**config.mk**
```make
export PLATFORM = asap7
export DESIGN_NAME = exe_divider
export DESIGN_NICKNAME = d
export VERILOG_FILES = /design/src/rtl/exe_divider_pkg.sv /design/src/rtl/exe_divider_core.sv /design/src/rtl/exe_divider.sv
export SDC_FILE = /design/constraint.sdc
export NUM_CORES = 1
export LEC_CHECK = 0
export BUFFER_PORTS_ARGS = -buffer_cell BUFx2_ASAP7_75t_R
export CORE_MARGIN = 1.2
export CORE_UTILIZATION = 38
export CORNER = BC
export CTS_CLUSTER_DIAMETER = 50
export DETAILED_ROUTE_END_ITERATION = 16
export SYNTH_ARGS = -nofsm -noshare
export SYNTH_HDL_FRONTEND = slang
export SYNTH_HIERARCHICAL = 1
export SYNTH_MINIMUM_KEEP_SIZE = 0
export SYNTH_SLANG_ARGS = --single-unit
export TNS_END_PERCENT = 30
```
**constraint.sdc**
```tcl
# times in ps, capacitances in fF
create_clock -name clk -period 960 [get_ports clk]
set_clock_uncertainty 20 [all_clocks]
set_input_delay 48 -clock clk [delete_from_list [all_inputs] [get_ports clk]]
set_output_delay 48 -clock clk [all_outputs]
set_load 1 [all_outputs]
```
**src/rtl/exe_divider_pkg.sv**
```systemverilog
// Shared constants and types for the EXE-stage RV32M divider.
package exe_divider_pkg;

   localparam int WORD_WIDTH   = 32;
   localparam int REGFILE_BITS = 5;
   localparam int CNT_BITS     = 6;

   localparam logic [1:0] DIV_OP_DIV  = 2'b00;
   localparam logic [1:0] DIV_OP_DIVU = 2'b01;
   localparam logic [1:0] DIV_OP_REM  = 2'b10;
   localparam logic [1:0] DIV_OP_REMU = 2'b11;

   typedef enum logic [1:0] {
      ST_IDLE = 2'd0,
      ST_CALC = 2'd1,
      ST_DONE = 2'd2
   } div_state_t;

endpackage

```
**src/rtl/exe_divider_core.sv**
```systemverilog
// Unsigned restoring divider iterator: one quotient bit per step, count runs WIDTH-1 down to 0.
// Exposes the next-step quotient/remainder so the caller can register the final result directly.
module div_core_unsigned #(
   parameter int WIDTH = 32,
   parameter int CNT_W = 6
) (
   input  logic             clk,
   input  logic             rst,
   input  logic             start,
   input  logic             step,
   input  logic [WIDTH-1:0] dividend,
   input  logic [WIDTH-1:0] divisor,
   output logic [CNT_W-1:0] count,
   output logic [WIDTH-1:0] quot_nxt,
   output logic [WIDTH-1:0] rem_nxt
);

   // A restored remainder is always below the divisor, so it fits WIDTH bits;
   // the extra bit only exists in the shifted/trial values.
   logic [WIDTH-1:0] prem;
   logic [WIDTH-1:0] quot;
   logic [WIDTH-1:0] dvsr;
   logic [WIDTH:0]   shifted;
   logic [WIDTH:0]   trial;

   always_comb begin
      shifted  = {prem, quot[WIDTH-1]};
      trial    = shifted - {1'b0, dvsr};
      quot_nxt = {quot[WIDTH-2:0], ~trial[WIDTH]};
      rem_nxt  = trial[WIDTH] ? shifted[WIDTH-1:0] : trial[WIDTH-1:0];
   end

   always_ff @(posedge clk) begin
      if (rst) begin
         count <= '0;
         prem  <= '0;
         quot  <= '0;
         dvsr  <= '0;
      end else if (start) begin
         count <= CNT_W'(WIDTH - 1);
         prem  <= '0;
         quot  <= dividend;
         dvsr  <= divisor;
      end else if (step) begin
         prem <= rem_nxt;
         quot <= quot_nxt;
         if (count != '0) begin
            count <= count - CNT_W'(1);
         end
      end
   end

endmodule

```
**src/rtl/exe_divider.sv**
```systemverilog
// EXE-stage RV32M DIV/DIVU/REM/REMU: 33-cycle latency (1 cycle for special cases with DIV_EARLY_OUT_EN),
// busy stalls the pipeline while an op is accepted or calculating; kill aborts an op in CALC.
module exe_divider
   import exe_divider_pkg::*;
#(
   parameter int WIDTH   = WORD_WIDTH,
   parameter int RD_BITS = REGFILE_BITS
) (
   input  logic               clk,
   input  logic               rst,
   input  logic               kill,
   input  logic               div_valid,
   input  logic [1:0]         div_op,
   input  logic [WIDTH-1:0]   opA,
   input  logic [WIDTH-1:0]   opB,
   input  logic [RD_BITS-1:0] rd,
   output logic               busy,
   output logic               result_valid,
   output logic [WIDTH-1:0]   result,
   output logic [RD_BITS-1:0] result_rd
);

   localparam logic [WIDTH-1:0] MIN_NEG = {1'b1, {(WIDTH-1){1'b0}}};

   div_state_t          state, state_nxt;
   logic                accept, early, is_signed, is_rem, a_neg, b_neg, spc_hit;
   logic [WIDTH-1:0]    mag_a, mag_b, spc_val;
   logic [1:0]          op_r;
   logic [RD_BITS-1:0]  rd_r;
   logic                neg_q_r, neg_r_r, spc_r, is_rem_r;
   logic [WIDTH-1:0]    spc_val_r;
   logic [CNT_BITS-1:0] count;
   logic [WIDTH-1:0]    quot_nxt, rem_nxt, raw, fixed;

   assign accept    = (state == ST_IDLE) && div_valid && !kill;
   assign is_signed = (div_op == DIV_OP_DIV) || (div_op == DIV_OP_REM);
   assign is_rem    = (div_op == DIV_OP_REM) || (div_op == DIV_OP_REMU);
   assign a_neg     = is_signed && opA[WIDTH-1];
   assign b_neg     = is_signed && opB[WIDTH-1];
   assign mag_a     = a_neg ? -opA : opA;
   assign mag_b     = b_neg ? -opB : opB;
   assign is_rem_r  = (op_r == DIV_OP_REM) || (op_r == DIV_OP_REMU);

   // Results the iterator cannot produce correctly are fixed at accept time.
   always_comb begin
      spc_hit = 1'b0;
      spc_val = '0;
      if (opB == '0) begin
         spc_hit = 1'b1;
         spc_val = is_rem ? opA : '1;
      end else if (is_signed && (opA == MIN_NEG) && (opB == '1)) begin
         spc_hit = 1'b1;
         spc_val = is_rem ? '0 : MIN_NEG;
      end
`ifdef DIV_EARLY_OUT_EN
      else if (opA == '0) begin
         spc_hit = 1'b1;
         spc_val = '0;
      end
`endif
   end

`ifdef DIV_EARLY_OUT_EN
   assign early = spc_hit;
`else
   assign early = 1'b0;
`endif

   always_comb begin
      state_nxt = state;
      busy      = 1'b0;
      case (state)
         ST_IDLE: begin
            if (accept) begin
               busy      = 1'b1;
               state_nxt = early ? ST_DONE : ST_CALC;
            end
         end
         ST_CALC: begin
            busy = 1'b1;
            if (kill) begin
               state_nxt = ST_IDLE;
            end else if (count == '0) begin
               state_nxt = ST_DONE;
            end
         end
         ST_DONE:  state_nxt = ST_IDLE;
         default:  state_nxt = ST_IDLE;
      endcase
   end

   always_comb begin
      raw   = is_rem_r ? rem_nxt : quot_nxt;
      fixed = (is_rem_r ? neg_r_r : neg_q_r) ? -raw : raw;
   end

   div_core_unsigned #(
      .WIDTH (WIDTH),
      .CNT_W (CNT_BITS)
   ) u_core (
      .clk      (clk),
      .rst      (rst),
      .start    (accept),
      .step     (state == ST_CALC),
      .dividend (mag_a),
      .divisor  (mag_b),
      .count    (count),
      .quot_nxt (quot_nxt),
      .rem_nxt  (rem_nxt)
   );

   always_ff @(posedge clk) begin
      if (rst) begin
         op_r      <= '0;
         rd_r      <= '0;
         neg_q_r   <= 1'b0;
         neg_r_r   <= 1'b0;
         spc_r     <= 1'b0;
         spc_val_r <= '0;
      end else if (accept) begin
         op_r      <= div_op;
         rd_r      <= rd;
         neg_q_r   <= a_neg ^ b_neg;
         neg_r_r   <= a_neg;
         spc_r     <= spc_hit;
         spc_val_r <= spc_val;
      end
   end

   always_ff @(posedge clk) begin
      if (rst) begin
         state     <= ST_IDLE;
         result    <= '0;
         result_rd <= '0;
      end else begin
         state <= state_nxt;
         if (accept && early) begin
            result    <= spc_val;
            result_rd <= rd;
         end else if ((state == ST_CALC) && !kill && (count == '0)) begin
            result    <= spc_r ? spc_val_r : fixed;
            result_rd <= rd_r;
         end
      end
   end

   assign result_valid = (state == ST_DONE);

endmodule
```
==> flow_summary.yaml, run 1 <==
power_and_ir_drop:
  seq_power_share_pct: 33.2
  power_density_nw_per_um2: 3970
  combPwrFrac_pct: 31.0
  p_leak_nw: 177
  p_clk_share_pct: 35.8
  sw_frac_of_total_pct: 32.3
  p_switching_w: 0.000308
  p_int_w: 0.000646
  vdd_drop_max_uv: 1580
logic_synthesis:
  synth_cell_types: 46
  synthFlopType: "DFFHQNx1"
  synth_nets: 1996
  seq_area_frac_synth_pct: 23.6
  netlist_area_um2: 225
  synth_top_area_cell: "DFFHQNx1"
  synth_area_leaders: "DFFHQNx1 24%, XNOR2x2 9.6%, AND2x2 6.3%, OA211x2 6.2%, NAND2x1 6.0%"
  synth_cells: 1920
  synth.most_common_cell: "INVx1"
  synth_xor_area_share_pct: 12.2
  synth_top_cells_by_count: "183 x INVx1, 182 x DFFHQNx1, 162 x AND2x2, 154 x NAND2x1, 150 x AO21x1"
  yosys.area_share.simple_pct: 28.2
  yosysWarnings: 33
  async_flop_share_pct: 0
  synth_comb_area_leader: "simple AND/OR/NAND/NOR gates"
  yosysTopAreaCellShare_pct: 23.6
  synth.ff_latch_count: 182
  synth_fa_ha_area_share_pct: 0.617
  syn_avg_cell_area_um2: 0.117
  synth-compound-area-share_pct: 26.4
timing:
  finalCritPeriodShare_pct: 65.3
  setup_violations: 0
  setup_tns_ps: 0
  fmax_mhz: 1600
  tightest_slew_ps: 238
  hold_violations: 0
  rsz0062_at_grt: "no"
  min_period_ps: 627
  timing.slew.headroom_pct: 25.5
  slew_viol_final: 0
  hold_slack_ps: 6.30
worst_setup_path:
  critical_path.max_fanout: 67
  required_ps: 993
  path_class: "register to register"
  arrival_ps: 660
  crit_path_end_kind: "register"
  setup.worst_path.start_class: "register"
routing:
  vias: 17100
  wl_mm: 5.64
  drcViolationCount: 0
  wl_per_cell_um: 2.62
  viasPerCell: 7.97
  ant_nets: 0
  first_iter_violations: 503
  dr.pass1.iters: 5
clock_network:
  insertion_delay_ps: 64
  cts_made_buffers: 17
  post_cts_resized: 0
  clock_sinks: 182
  cts_tree: "done"
  clk_pin_slew_ps: 13
  cts_root_buf: "BUFx8"
  clk_path_buf_depth: 2
  htree_levels: 4
global_routing:
  grt_max_degree: 89
  grt_pass1_wl_mm: 8.42
  grt_pass1_vias: 15100
  overflow: 0
  grt_usage_pct: 9.46
place:
  portBuffers: 113
  place_hpwl_mm: 4.29
  placed_area_um2: 227
  gp_congestion: 0.588
final_layout:
  nNetsFinal: 2035
  final_area_um2: 240
  drive_above_1_share_pct: 44.2
  antenna_cells: 0
  areaGrowthSynthToFinish_pct: 6.93
floorplan:
  ioPinCount: 114
  rows: 89
  core_area_um2: 583
  initial_core_util_pct: 38.6
  dieArea_um2: 713
  die_w_um: 26.7
  fp.dieH_um: 26.7
status:
  outcome: "finished, final reports clean"
min_path:
  worstHoldPathType: "input pin to register"
run:
  maxCapViolations: 0
==> cell usage in the layout, fill, tap and decap left out, types with 7 or more instances in the layout <==
cell,synthesis,layout
OAI21x1,24,24
DFFHQNx1,182,182
AO221x1,31,31
OR4x1,25,25
BUFx3,6,8
BUFx16f,0,16
AO22x1,11,11
OA31x2,7,7
AO221x2,9,9
OR2x2,79,79
XNOR2x2,135,135
AO32x1,13,13
AOI211x1,12,12
MAJx2,9,9
OR3x1,75,75
OA21x2,88,88
XOR2x2,34,34
NAND2x1,154,154
AOI21x1,55,55
NOR2x1,48,47
INVx1,183,181
AND4x1,24,24
AND5x1,29,29
AO21x1,150,150
OA211x2,119,119
BUFx2,136,163
AND3x1,71,71
AND2x2,162,161
==> power by group through the flow <==
stage | Clock (W) | Sequential, W | Combinational, W
after floorplan | 0 | 0.000322 | 0.000259
after global placement | 0 | 0.000325 | 0.000287
after detailed placement | 0 | 0.000326 | 0.000289
after CTS | 0.000344 | 0.000317 | 0.000294
after global routing | 0.000354 | 0.000317 | 0.000306
final | 0.000341 | 0.000317 | 0.000296
==> repair_timing <==
item,in CTS,in global routing
setup buffers,0,0
hold endpoints to repair,43,0
hold buffers,50,0
==> kinds of logic (layout without fill, tap and decap cells) <==
family	count (synthesis)	in the layout
compound gates	527	527
xor+xnor	171	171
fa+ha+maj	10	10
buf+inv	336	388
flops	182	182
simple gates	694	694
==> cell type report <==
class                   count  area (um^2)
clock buffers              18         5.74
clock inverters            14         3.51
fillers                  2831          342
inverters                 184         8.09
multi-input cells        1402          152
flip-flops and latches    182         53.1
well taps                 178         5.19
repair buffers            172         12.8
==> worst paths after layout <==
path	from	slack, ps	cells past startpoint	endpoint
setup / recovery	u_core/dvsr[0]$_SDFFE_PP0P_	333	19	result[30]$_SDFFE_PP0P_
hold / removal	opB[13]	6	3	u_core/dvsr[13]$_SDFFE_PP0P_
setup reg to reg	u_core/dvsr[0]$_SDFFE_PP0P_	333	19	result[30]$_SDFFE_PP0P_
hold reg to reg	result[7]$_SDFFE_PP0P_	21	1	result[7]$_SDFFE_PP0P_
==> routing by layer <==
metal	routed length, um	GRT usage, %
M7	0	0
M6	0	0
M5	110	1.89
M4	374	1.78
M3	2800	19.3
M2	2360	22.8
==> critical path: stages, from the launching register on <==
cell and delay (ps):
DFFHQNx1 43, INVx1 15, AND2x2 19, FAx1 19, MAJx2 27, OA211x2 27, NOR2x2 11, OA21x2 22
AO211x2 21, AOI211x1 21, INVx2 95, AND2x2 29, XNOR2x2 28, OR4x1 30, OA21x2 16, OR4x1 55
OR3x1 42, OA21x2 22, XOR2x2 23, OA211x2 18
==> flip-flops by register name (all words and copies together) (netlist names), 2 cells and up <==
| signal | cells |
|---|---|
| u_core/count | 6 |
| u_core/prem | 32 |
| state | 2 |
| spc_val_r | 32 |
| result | 32 |
| rd_r | 5 |
| u_core/dvsr | 32 |
| result_rd | 5 |
| u_core/quot | 32 |
==> metrics by stage <==
stage | setup slack (ps) | util [%] | std cells | power (W)
after floorplan | 445 | - | 1920 | 0.000581
after global placement | 341 | 39.0 | 2067 | 0.000613
after detailed placement | 335 | 39.0 | 2068 | 0.000614
after CTS | 335 | 41.2 | 2150 | 0.000955
after global routing | 315 | 41.2 | 2150 | 0.000977
final | 333 | 41.2 | 2150 | 0.000953
No activity file was read; power rests on OpenSTA's default activity.
==> run 2: changes to the inputs <==
- ABC_AREA: not set -> 1
- clock period: 960 -> 650 ps (I/O delays scaled with it)
==> flow_summary.yaml, run 2 <==
routing:
  drcViolationCount: 0
  wl_m4_um: 471
  m3WireLength_mm: 2.96
  first_iter_violations: 225
  viasPerCell: 7.03
  wirelength_m2_mm: 2.55
  ant_nets: 0
  wl_mm: 6.08
  wl_per_cell_um: 2.38
  vias: 18000
  dr.pass1.iters: 5
floorplan:
  core_area_um2: 625
  ioPinCount: 114
  rows: 92
  dieArea_um2: 763
  initial_core_util_pct: 38.7
  fp.dieH_um: 27.6
  die_w_um: 27.6
place:
  place_hpwl_mm: 4.89
  gp_congestion: 0.588
  portBuffers: 113
  numPlacedInstances: 2411
timing:
  hold_violations: 0
  finalCritPeriodShare_pct: 80.3
  tightest_slew_ps: 226
  min_period_ps: 522
  hold_slack_ps: 4.20
  setup_violations: 0
  setup_tns_ps: 0
  slew_viol_final: 0
  rsz0062_at_grt: "no"
  fmax_mhz: 1920
  timing.slew.headroom_pct: 29.4
logic_synthesis:
  synth_area_leaders: "DFFHQNx1 22%, NAND2x1 11%, AOI21x1 9.2%, NOR2x1 8.7%, XOR2x2 7.6%"
  syn_avg_cell_area_um2: 0.110
  yosysTopAreaCellShare_pct: 21.9
  async_flop_share_pct: 0
  synth_nets: 2274
  synthFlopType: "DFFHQNx1"
  synth_top_area_cell: "DFFHQNx1"
  synth.most_common_cell: "INVx1"
  synth_cells: 2198
  synth_cell_types: 40
  netlist_area_um2: 242
  synth.ff_latch_count: 182
  yosysWarnings: 33
  seq_area_frac_synth_pct: 21.9
  synth_top_cells_by_count: "345 x INVx1, 306 x NAND2x1, 240 x NOR2x1, 190 x AOI21x1, 182 x DFFHQNx1"
final_layout:
  final_cell_mix: "344 x INVx1, 306 x NAND2x1, 239 x NOR2x1"
  nNetsFinal: 2392
  final_common_cell: "INVx1"
  fin_cells: 2560
  drive_above_1_share_pct: 28.9
  regArea_um2: 53.1
  antenna_cells: 0
  final_util_pct: 42.1
  multi_input_area_um2: 161
  filler_cell_count: 3126
  areaGrowthSynthToFinish_pct: 8.76
clock_network:
  post_cts_resized: 0
  cts_made_buffers: 17
  clk_path_buf_depth: 2
  clk_pin_slew_ps: 12
  cts_root_buf: "BUFx8"
  htree_levels: 4
  clock_sinks: 182
  cts_tree: "done"
  insertion_delay_ps: 65
worst_setup_path:
  required_ps: 678
  crit_path_end_kind: "register"
  arrival_ps: 550
  critical_path.max_fanout: 18
  setup.worst_path.start_class: "register"
  reg2reg_depth: 24
  path_class: "register to register"
power_and_ir_drop:
  p_clk_share_pct: 29.5
  power_density_nw_per_um2: 6580
  p_int_w: 0.00104
  vdd_drop_max_uv: 3380
  total_power_w: 0.00173
  seq_power_share_pct: 27.5
  p_switching_w: 0.000688
  combPwrFrac_pct: 43.0
  sw_frac_of_total_pct: 39.7
  p_leak_nw: 172
min_path:
  worstHoldPathType: "input pin to register"
  worstHoldPathCells: 5
global_routing:
  grt_max_degree: 61
  grt_pass1_wl_mm: 9.10
  grt_pass1_vias: 16300
  grt_usage_pct: 9.59
  overflow: 0
run:
  maxCapViolations: 0
status:
  outcome: "finished, final reports clean"
## run 2: changes by cell type in the layout (fill, tap and decap cells not counted), sizes merged, moves of 54 or more
cell	before	now
BUF	190	265
XNOR2	137	36
OA211	119	19
AND3	71	17
AOI21	55	190
OR3	83	1
NOR2	49	247
OAI21	24	150
NAND2	154	320
OR2	82	12
INV	189	359
XOR2	34	116
## run 2: what timing repair did
item / CTS / global route
setup buffers: 0 / 0
endpoints found under the hold margin: 70 / 2
hold buffers: 115 / 2
## run 2: power by group through the flow
| stage | Sequential [W] | Clock, W | Combinational, W |
|---|---|---|---|
| after floorplan | 0.000475 | 0 | 0.000656 |
| after global placement | 0.000489 | 0 | 0.000724 |
| after detailed placement | 0.000489 | 0 | 0.000725 |
| after CTS | 0.000477 | 0.000515 | 0.000742 |
| after global routing | 0.000477 | 0.000531 | 0.000774 |
| final | 0.000476 | 0.000510 | 0.000743 |
## run 2: final timing paths
path | startpoint | end | slack (ps)
hold reg to reg | result_rd[3]$_SDFFE_PP0P_ | result_rd[3]$_SDFFE_PP0P_ | 16
setup reg to reg | u_core/quot[31]$_SDFFE_PP0P_ | result[16]$_SDFFE_PP0P_ | 128
hold / removal | rd[2] | rd_r[2]$_SDFFE_PP0P_ | 4
setup / recovery | u_core/quot[31]$_SDFFE_PP0P_ | result[16]$_SDFFE_PP0P_ | 128
## run 2: final cells by class
type	instances	share of cell area, %
Clock buffer	22	2.48
Clock inverter	10	0.682
Inverter	352	5.92
Multi-Input combinational cell	1520	61.4
Sequential cell	182	20.2
Tap cell	231	2.56
Timing Repair Buffer	243	6.81
## run 2: cells by family (layout without fill, tap and decap cells)
family	count (synthesis)	after routing	share of synthesized area, %
compound gates	614	614	27.9
simple gates	753	753	28.6
fa+ha+maj	1	1	0.0844
buf+inv	496	627	11.3
flops	182	182	21.9
xor+xnor	152	152	10.1
## run 2: per-stage QoR
step,setup WS (ps),cell area (um^2)
final,128,263
after global routing,117,263
after CTS,138,263
after detailed placement,144,246
after global placement,146,246
after floorplan,194,242
## run 2: metal layers
layer	track usage (%)	share of wire, %
M2	23.1	42
M3	19.2	49
M4	2.39	7.7
M5	1.84	1.7
M6	0	0
M7	0	0
## run 2: critical path, cell delays in order, from the launching register on
cell and delay (ps):
DFFHQNx1 53, NAND2x1 21, INVx1 11, FAx1 26
OAI21x1 15, AOI21x1 18, NAND2x1 10, AOI21x1 11
OAI21x1 18, AOI21x1 12, BUFx3 31, INVx4 28
AOI21x1 16, NOR2x1 16, INVx1 9, INVx1 8
OAI21x1 17, NOR2x1 21, NAND2x2 27, NOR2x2 20
NAND2x2 17, NAND2x2 11, XOR2x2 22, AO21x1 18
AOI21x1 9
==> run 3: changes to the inputs <==
- clock period: 650 -> 520 ps (I/O delays scaled with it)
==> flow_summary.yaml, run 3 (same netlist as run 2, synthesis figures left out) <==
worst_setup_path:
  critPathMaxStageDelay_ps: 43
  crit_buf_inv: 6
  crit_path_end_kind: "register"
  slowest_stage: "NOR2x1"
  critical_path.max_fanout: 13
  setup.worst_path.start_class: "register"
  path_common_cell: "OAI21x1"
  critPathTopFamily: "simple AND/OR/NAND/NOR gates"
  path_class: "register to register"
  arrival_ps: 518
  required_ps: 548
min_path:
  worstHoldPathType: "input pin to register"
clock_network:
  cts_made_buffers: 17
  insertion_delay_ps: 64
  cts_hold_buf: 153
  clock_sinks: 182
  cts_tree: "done"
  clk_path_buf_depth: 2
  clk_pin_slew_ps: 13
  cts_root_buf: "BUFx8"
  post_cts_resized: 0
  htree_levels: 4
  cts_setup_buffers: 0
power_and_ir_drop:
  sw_frac_of_total_pct: 40.4
  vdd_drop_max_uv: 2880
  seq_power_share_pct: 27.7
  p_clk_share_pct: 28.1
  combPwrFrac_pct: 44.2
  power_density_nw_per_um2: 8020
  p_int_w: 0.00127
  p_leak_nw: 175
  p_switching_w: 0.000862
floorplan:
  initial_core_util_pct: 38.7
  rows: 92
  die_w_um: 27.6
  ioPinCount: 114
  dieArea_um2: 763
  core_area_um2: 625
  fp.dieH_um: 27.6
routing:
  wirelength_m2_mm: 2.54
  wl_m4_um: 430
  vias: 18100
  first_iter_violations: 322
  wl_per_cell_um: 2.36
  m3WireLength_mm: 3.05
  wl_mm: 6.15
  ant_nets: 0
  viasPerCell: 6.94
  drcViolationCount: 0
  dr.pass1.iters: 4
timing:
  tightest_slew_ps: 242
  timing.slew.headroom_pct: 24.3
  rsz0062_at_grt: "no"
  slew_viol_final: 0
  setup_tns_ps: 0
  min_period_ps: 491
  hold_violations: 1
  finalCritPeriodShare_pct: 94.4
  hold_slack_ps: -0.626
  setup_violations: 0
  fmax_mhz: 2040
final_layout:
  final_cell_mix: "344 x INVx1, 306 x NAND2x1, 268 x BUFx2"
  antenna_cells: 0
  drive_above_1_share_pct: 30.4
  filler_cell_count: 3165
  areaGrowthSynthToFinish_pct: 10.1
  final_common_cell: "INVx1"
  nNetsFinal: 2441
global_routing:
  grt_pass1_vias: 16500
  overflow: 0
  grt_max_degree: 98
  grt_usage_pct: 9.69
  grt_pass1_wl_mm: 9.23
place:
  portBuffers: 113
  gp_congestion: 0.594
  place_hpwl_mm: 4.87
status:
  outcome: "complete, but fails checks"
  violations: "negative hold slack"
run:
  maxCapViolations: 0
==> run 3: metal layers <==
metal	global-route usage, %	vias up	share of wire [%]
M3	19.8	772	50
M4	1.88	101	7.0
M6	0	0	0
M1	-	7203	-
M2	23.1	10000	41
M5	2.15	0	2.1
M7	0	-	0
==> run 3: per-stage QoR <==
stage,area [um^2],setup WS [ps],total power [W],util (%),instances
finish,266,29.2,0.00213,42.6,2609
global route,266,10.4,0.00220,42.6,2609
CTS,266,35.3,0.00214,42.6,2609
detailed placement,247,40.6,0.00152,39.6,2424
global placement,247,42.2,0.00152,39.6,2424
floorplan,242,63.5,0.00141,-,2198
==> run 3: path summary, 6_finish.rpt <==
path                               start                         to  slack [ps]  cells past startpoint
max          u_core/dvsr[0]$_SDFFE_PP0P_    result[21]$_SDFFE_PP0P_          29                     25
min                                  rst         spc_r$_SDFFE_PP0P_        -0.6                      4
max reg2reg  u_core/dvsr[0]$_SDFFE_PP0P_    result[21]$_SDFFE_PP0P_          29                     25
min reg2reg    result_rd[3]$_SDFFE_PP0P_  result_rd[3]$_SDFFE_PP0P_          16                      1
==> run 3: area by class of cell <==
class	count	area, um^2	area share [%]
Inverter	352	15.6	5.85
Clock inverter	11	1.74	0.652
Timing Repair Buffer	292	21.8	8.21
Sequential cell	182	53.1	19.9
Clock buffer	21	5.80	2.18
Multi-Input combinational cell	1520	161	60.6
Tap cell	231	6.74	2.53
==> run 3: worst register-to-register path: stages (launching register included) <==
cell      delay, ps
DFFHQNx1         41
INVx1            15
NAND2x1          15
INVx1            11
FAx1             24
INVx1            22
NOR2x1           13
OAI21x1           9
OAI21x1          20
AOI21x1          21
OAI21x1          14
NOR2x1           43
OAI21x1          30
NAND2x1          13
INVx1             9
INVx1             9
OAI21x1          23
NOR2x1           24
NAND2x1          17
INVx1             9
NAND2x1          11
AND2x2           19
OAI21x1          12
NAND2x1          13
OAI21x1          11
AOI21x1          10
==> run 3: power groups by stage <==
stage	combinational [W]	clock [W]	sequential, W
after CTS	0.000942	0.000604	0.000592
after detailed placement	0.000914	0	0.000608
after global placement	0.000912	0	0.000607
after floorplan	0.000819	0	0.000594
final	0.000943	0.000600	0.000592
after global routing	0.000982	0.000621	0.000593
